## config.mk

```make
export PLATFORM = asap7
export DESIGN_NAME = control_sequencer
export DESIGN_NICKNAME = d
export VERILOG_FILES = /design/src/rtl/control_sequencer.sv
export SDC_FILE = /design/constraint.sdc
export NUM_CORES = 1
export LEC_CHECK = 0
export BUFFER_PORTS_ARGS = -buffer_cell BUFx2_ASAP7_75t_R
export CAP_MARGIN = 20
export CORE_ASPECT_RATIO = 1.75
export CORE_MARGIN = 3
export CORE_UTILIZATION = 53
export CORNER = BC
export DETAILED_ROUTE_END_ITERATION = 10
export PLACE_DENSITY = 0.8
export SLEW_MARGIN = 20
export SYNTH_ARGS = -nofsm -noshare
export SYNTH_HDL_FRONTEND = slang
export SYNTH_SLANG_ARGS = --single-unit
```

## constraint.sdc

```tcl
# times in ps, capacitances in fF
create_clock -name clk -period 230 [get_ports clk]
set_input_delay 11.5 -clock clk [delete_from_list [all_inputs] [get_ports clk]]
set_output_delay 11.5 -clock clk [all_outputs]
set_load 0.5 [all_outputs]
```

## src/rtl/control_sequencer.sv

```systemverilog
// control_sequencer
//   Machine-cycle sequencer for the Harvard CPU. Produces the one-hot cycle
//   state (fetch/exec1/exec2) consumed by the instruction decoder, owns the
//   4-bit instruction register, counts retired instructions, and enters a
//   sticky halt on STP. Supports free-run and single-step operation.
//
// Ports:
//   clk          system clock, rising-edge active
//   rst_n        asynchronous active-low reset
//   run          level: execute instructions / pause at next boundary
//   single_step  level: one instruction per rising edge of step
//   step         step request (rising edge detected internally)
//   inst_in      opcode from program memory, sampled during fetch
//   state        one-hot {exec2, exec1, fetch}; 000 when idle or halted
//   inst         instruction register, drives the decoder
//   ir_load      fetch cycle marker; IR captures inst_in at the next edge
//   halted       sticky halt flag, set after STP retires
//   busy         high whenever state != 000
//   icount       retired-instruction count, wraps modulo 2^ICNT_W
module control_sequencer #(
  parameter int unsigned ICNT_W     = 16,
  parameter logic [15:0] EXEC2_MASK = 16'h0024
) (
  input  logic              clk,
  input  logic              rst_n,
  input  logic              run,
  input  logic              single_step,
  input  logic              step,
  input  logic [3:0]        inst_in,
  output logic [2:0]        state,
  output logic [3:0]        inst,
  output logic              ir_load,
  output logic              halted,
  output logic              busy,
  output logic [ICNT_W-1:0] icount
);

  localparam logic [3:0] OP_STP = 4'b0100;

  typedef enum logic [2:0] {
    S_IDLE,
    S_FETCH,
    S_EXEC1,
    S_EXEC2,
    S_HALT
  } fsm_e;

  fsm_e              fsm_q, fsm_d;
  logic [3:0]        inst_q, inst_d;
  logic [ICNT_W-1:0] icount_q, icount_d;
  logic              step_q, step_d;

  logic              step_rise;
  logic              go;
  logic              go_cont;
  logic              retire;

  // State register
  always_ff @(posedge clk or negedge rst_n) begin
    if (!rst_n) begin
      fsm_q    <= S_IDLE;
      inst_q   <= '0;
      icount_q <= '0;
      step_q   <= 1'b0;
    end else begin
      fsm_q    <= fsm_d;
      inst_q   <= inst_d;
      icount_q <= icount_d;
      step_q   <= step_d;
    end
  end

  // Next-state logic
  always_comb begin
    step_rise = step & ~step_q;
    go        = run & (~single_step | step_rise);
    go_cont   = run & ~single_step;
    fsm_d     = fsm_q;
    retire    = 1'b0;
    case (fsm_q)
      S_IDLE: begin
        if (go) fsm_d = S_FETCH;
      end
      S_FETCH: begin
        fsm_d = S_EXEC1;
      end
      S_EXEC1: begin
        // STP is checked ahead of the mask so a mask bit on opcode 4 cannot
        // stretch the halting instruction.
        if (inst_q == OP_STP) begin
          fsm_d  = S_HALT;
          retire = 1'b1;
        end else if (EXEC2_MASK[inst_q]) begin
          fsm_d = S_EXEC2;
        end else begin
          retire = 1'b1;
          fsm_d  = go_cont ? S_FETCH : S_IDLE;
        end
      end
      S_EXEC2: begin
        retire = 1'b1;
        fsm_d  = go_cont ? S_FETCH : S_IDLE;
      end
      S_HALT: begin
        fsm_d = S_HALT;
      end
      default: begin
        fsm_d = S_IDLE;
      end
    endcase
  end

  // Datapath next values
  always_comb begin
    step_d   = step;
    inst_d   = (fsm_q == S_FETCH) ? inst_in : inst_q;
    icount_d = retire ? (icount_q + ICNT_W'(1)) : icount_q;
  end

  // Outputs, decoded from flops only
  always_comb begin
    state = 3'b000;
    case (fsm_q)
      S_FETCH: state = 3'b001;
      S_EXEC1: state = 3'b010;
      S_EXEC2: state = 3'b100;
      default: state = 3'b000;
    endcase
    ir_load = (fsm_q == S_FETCH);
    halted  = (fsm_q == S_HALT);
    busy    = (state != 3'b000);
    inst    = inst_q;
    icount  = icount_q;
  end

endmodule

```

==> results.md <==
- Routed wire length: about 410 um
- Share of cells above drive strength 1: between 40% and 50%
- Crit Path Class: flop to flop
- Area fraction of the dominant cell type after synthesis: 50.00%
- Clk pwr share: between 10% and 20%
- Setup crit end kind: flop
- Run status: finished, final reports clean
- Psw: approximately 230 uW
- FF+latch count, synth: 24
- Clock sinks: 24
- Slew margin rel.: 73.98%
- Rows: 27
- DRT iter0 DRCs: 43
- Nets: roughly 200
- Initial Util: 57.07%
- Die ar.: approximately 140 um^2
- Global-route wire length before repair: ~660 um
- Reg2Reg Depth: 5
- Drt drc: 0
- Largest net degree at the start of global routing: 25
- Pleak: roughly 12 nW
- Core area: 31.89 um^2
- Period minus WS final: roughly 210 ps
- Layout Utilization: between 70 and 80%
- CP top delay family: simple AND/OR/NAND/NOR gates
- All-layer global routing usage: 3.561%
- Root Buffer: BUFx2
- Syn avg cell area: between 0.1 and 0.15 um^2
- Final hold viol count: 0
- Detailed-route via count: between 1,000 and 1,500
- Hold buffers post-CTS: 10
- HPWL after DPL: around 350 um
- Setup total negative slack: 0 ps
- Clock Latency Late Sink: 36 ps
- Port buffer count: 34
- Fill cell count: roughly 180
- Gate power share: 50.2%
- CP cell instances: OR5x1 > OR5x1 > OR4x1 > OR3x1 > XNOR2x1
- Async set-reset flop share out of synthesis: 100.0%
- Ports: 35
- Max FO, Critical Path: 5
- Area growth from synthesis to layout: 34.05%
- WP buf/inv: 0
- Critical path's largest stage delay: slightly above 50 ps
- Drt first pass iters: 2
- Arrival time worst endpoint: ~240 ps
- Peak Freq: about 4700 MHz
- Max Clock Skew: approximately 3.2 ps
- RSZ-0062 raised after global routing: no
- Ant. Diodes: 0
- Count of max-cap constraint violations: 0
- Layer with the highest usage: M3
- Seq pwr share: 35.5%
- Area contributors post-synth: DFFASRHQNx1 50%, XNOR2x2 11%, INVx1 6.0%, OR4x1 3.9%, AND2x2 3.4%
- List of most frequent post-synthesis cells: 25 x INVx1, 24 x DFFASRHQNx1, 13 x XNOR2x2
- Avg Vias per Cell: 5.393
- CTS resizes: 0
- GRT Residual Overflow: 0
- Most frequent cell after synthesis: INVx1
- Die width: between 10 and 15 um
- Mapped cell area: around 18 um^2
- Crit path max-delay cell type: DFFASRHQNx1
- M2 Use GR: ~6%
- Die Span Y: around 14 um
- Yosys warns: 1
- Setup slack, reg-to-reg: 16 ps
- Slew Viols, Final: 0
- Critical R2R Launch: icount[4]
- Post-synth top area cell: DFFASRHQNx1
- Number of global-route vias before repair: between 1,000 and 1,500
- Critical Path RT: about 250 ps
- Pre-CTS setup slack: 21.09 ps
- CTS tree: done
- Most used DFF post-synth: DFFASRHQNx1
- Netlist cell types: 23
- PwrDens: approximately 24,000 nW/um^2
- Sequential area share after synthesis: 50.00%
- M4 usage: 3.422%
- CP startpoint kind: flop
- Routed Antenna Nets: 0
- # Post-CTS Setup Buffers: 0
- Max clock buf depth: 2
- Htree depth: 1
- CTS buffer count: 3
- Final worst setup slack: 15.92 ps
- Worst Hold Class: input port to asynchronous set/reset pin
- Final setup fails: 0
- Wirelength per Cell: ~1.7 um
- Switching Fraction: just under 40%
- Internal power: about 360 uW
- Gate Count Post-Synth: about 120
- GRT M3 Usage: about 7.3%
- Max VDD drop: roughly 0.0058 V
- Tcrit/Tclk final: between 90% and 100%
- Worst-Margin Slew: about 83 ps
- Clock edge transition at the registers on the reported setup and hold paths: approximately 29 ps
- Cell mode on critical path: OR5x1
- Gpl congestion: between 0.5 and 0.6
- R2R Path End: icount[14]
routing by layer:
| metal | vias to the layer above | share of wire, % | wire, um |
|---|---|---|---|
| M1 | 517 | - | - |
| M2 | 723 | 30 | 125 |
| M3 | 77 | 49 | 203 |
| M4 | 15 | 18 | 74 |
| M5 | 0 | 2.4 | 10 |
| M6 | 0 | 0 | 0 |
| M7 | - | 0 | 0 |
how the worst max path moves through the flow:
| stage | startpoint | end | slack, ps | cells past startpoint |
|---|---|---|---|---|
| after floorplan | icount[2] | icount[14] | 19 | 5 |
| after global placement | icount[4] | icount[14] | 23 | 5 |
| after detailed placement | icount[4] | icount[14] | 21 | 5 |
| after CTS | icount[4] | icount[14] | 17 | 5 |
| after global routing | icount[4] | icount[14] | 11 | 5 |
| final | icount[4] | icount[14] | 16 | 5 |
logic make-up (layout without fill, tap and decap cells):
| kind of cell | Yosys count | after routing | synth area share, % |
|---|---|---|---|
| other | 1 | 24 | 0.2404 |
| xor gates and xnor gates | 14 | 14 | 12.42 |
| DFF | 24 | 24 | 50.00 |
| and+or+nand+nor | 40 | 40 | 21.79 |
| buffers and inverters | 29 | 77 | 7.853 |
| AOI/OAI and AO/OA | 14 | 14 | 7.692 |
registers in the layout (all words and copies together) (netlist names):
signal	flops
icount	16
fsm_q	3
step_q	1
inst	4
final cells by class:
| class | count | area [um^2] | share of cell area [%] |
|---|---|---|---|
| clock buffer | 4 | 0.3937 | 1.614 |
| inverter | 25 | 1.094 | 4.483 |
| multi-input combinational | 68 | 7.625 | 31.26 |
| sequential | 24 | 9.098 | 37.30 |
| tap | 54 | 1.575 | 6.455 |
| tie | 24 | 1.050 | 4.304 |
| timing repair buffer | 48 | 3.558 | 14.58 |
power groups by stage:
stage,Combinational [mW],Sequential (mW),Clock (mW)
detailed placement,0.293,0.212,0
global placement,0.288,0.211,0
CTS,0.298,0.208,0.0847
finish,0.294,0.208,0.0837
floorplan,0.198,0.213,0
global route,0.314,0.211,0.0888
cells in the final DEF (no fill, tap or decap), types with 2 or more instances in the layout:
master	instances
OAI21x1	2
OR3x1	7
OR4x2	3
AND4x1	2
AND3x1	2
AO21x1	6
INVx1	25
OA21x2	4
OR5x1	4
XNOR2x2	13
AND2x2	7
BUFx2	47
BUFx3	4
DFFASRHQNx1	24
NAND2x1	3
TIEHIx1	24
OR4x1	7
AOI21x1	2
OR3x4	2
stage by stage:
stage               hold slack [ps]  area, um^2  power, mW  std cells
floorplan                    -5.404       19.20     0.4116        145
global route                  2.908       24.39     0.6133        247
detailed placement            13.78       23.27     0.5051        233
CTS                           4.327       24.39     0.5913        247
finish                        3.036       24.39     0.5859        247
global placement              13.79       23.27     0.4993        233
worst reg2reg max path, stage by stage (launching register included):
cell	delay [ps]
DFFASRHQNx1	51
OR5x1	43
OR5x1	45
OR4x1	29
OR3x1	24
XNOR2x1	10
Note: power is estimated with default switching activity, not from simulation.
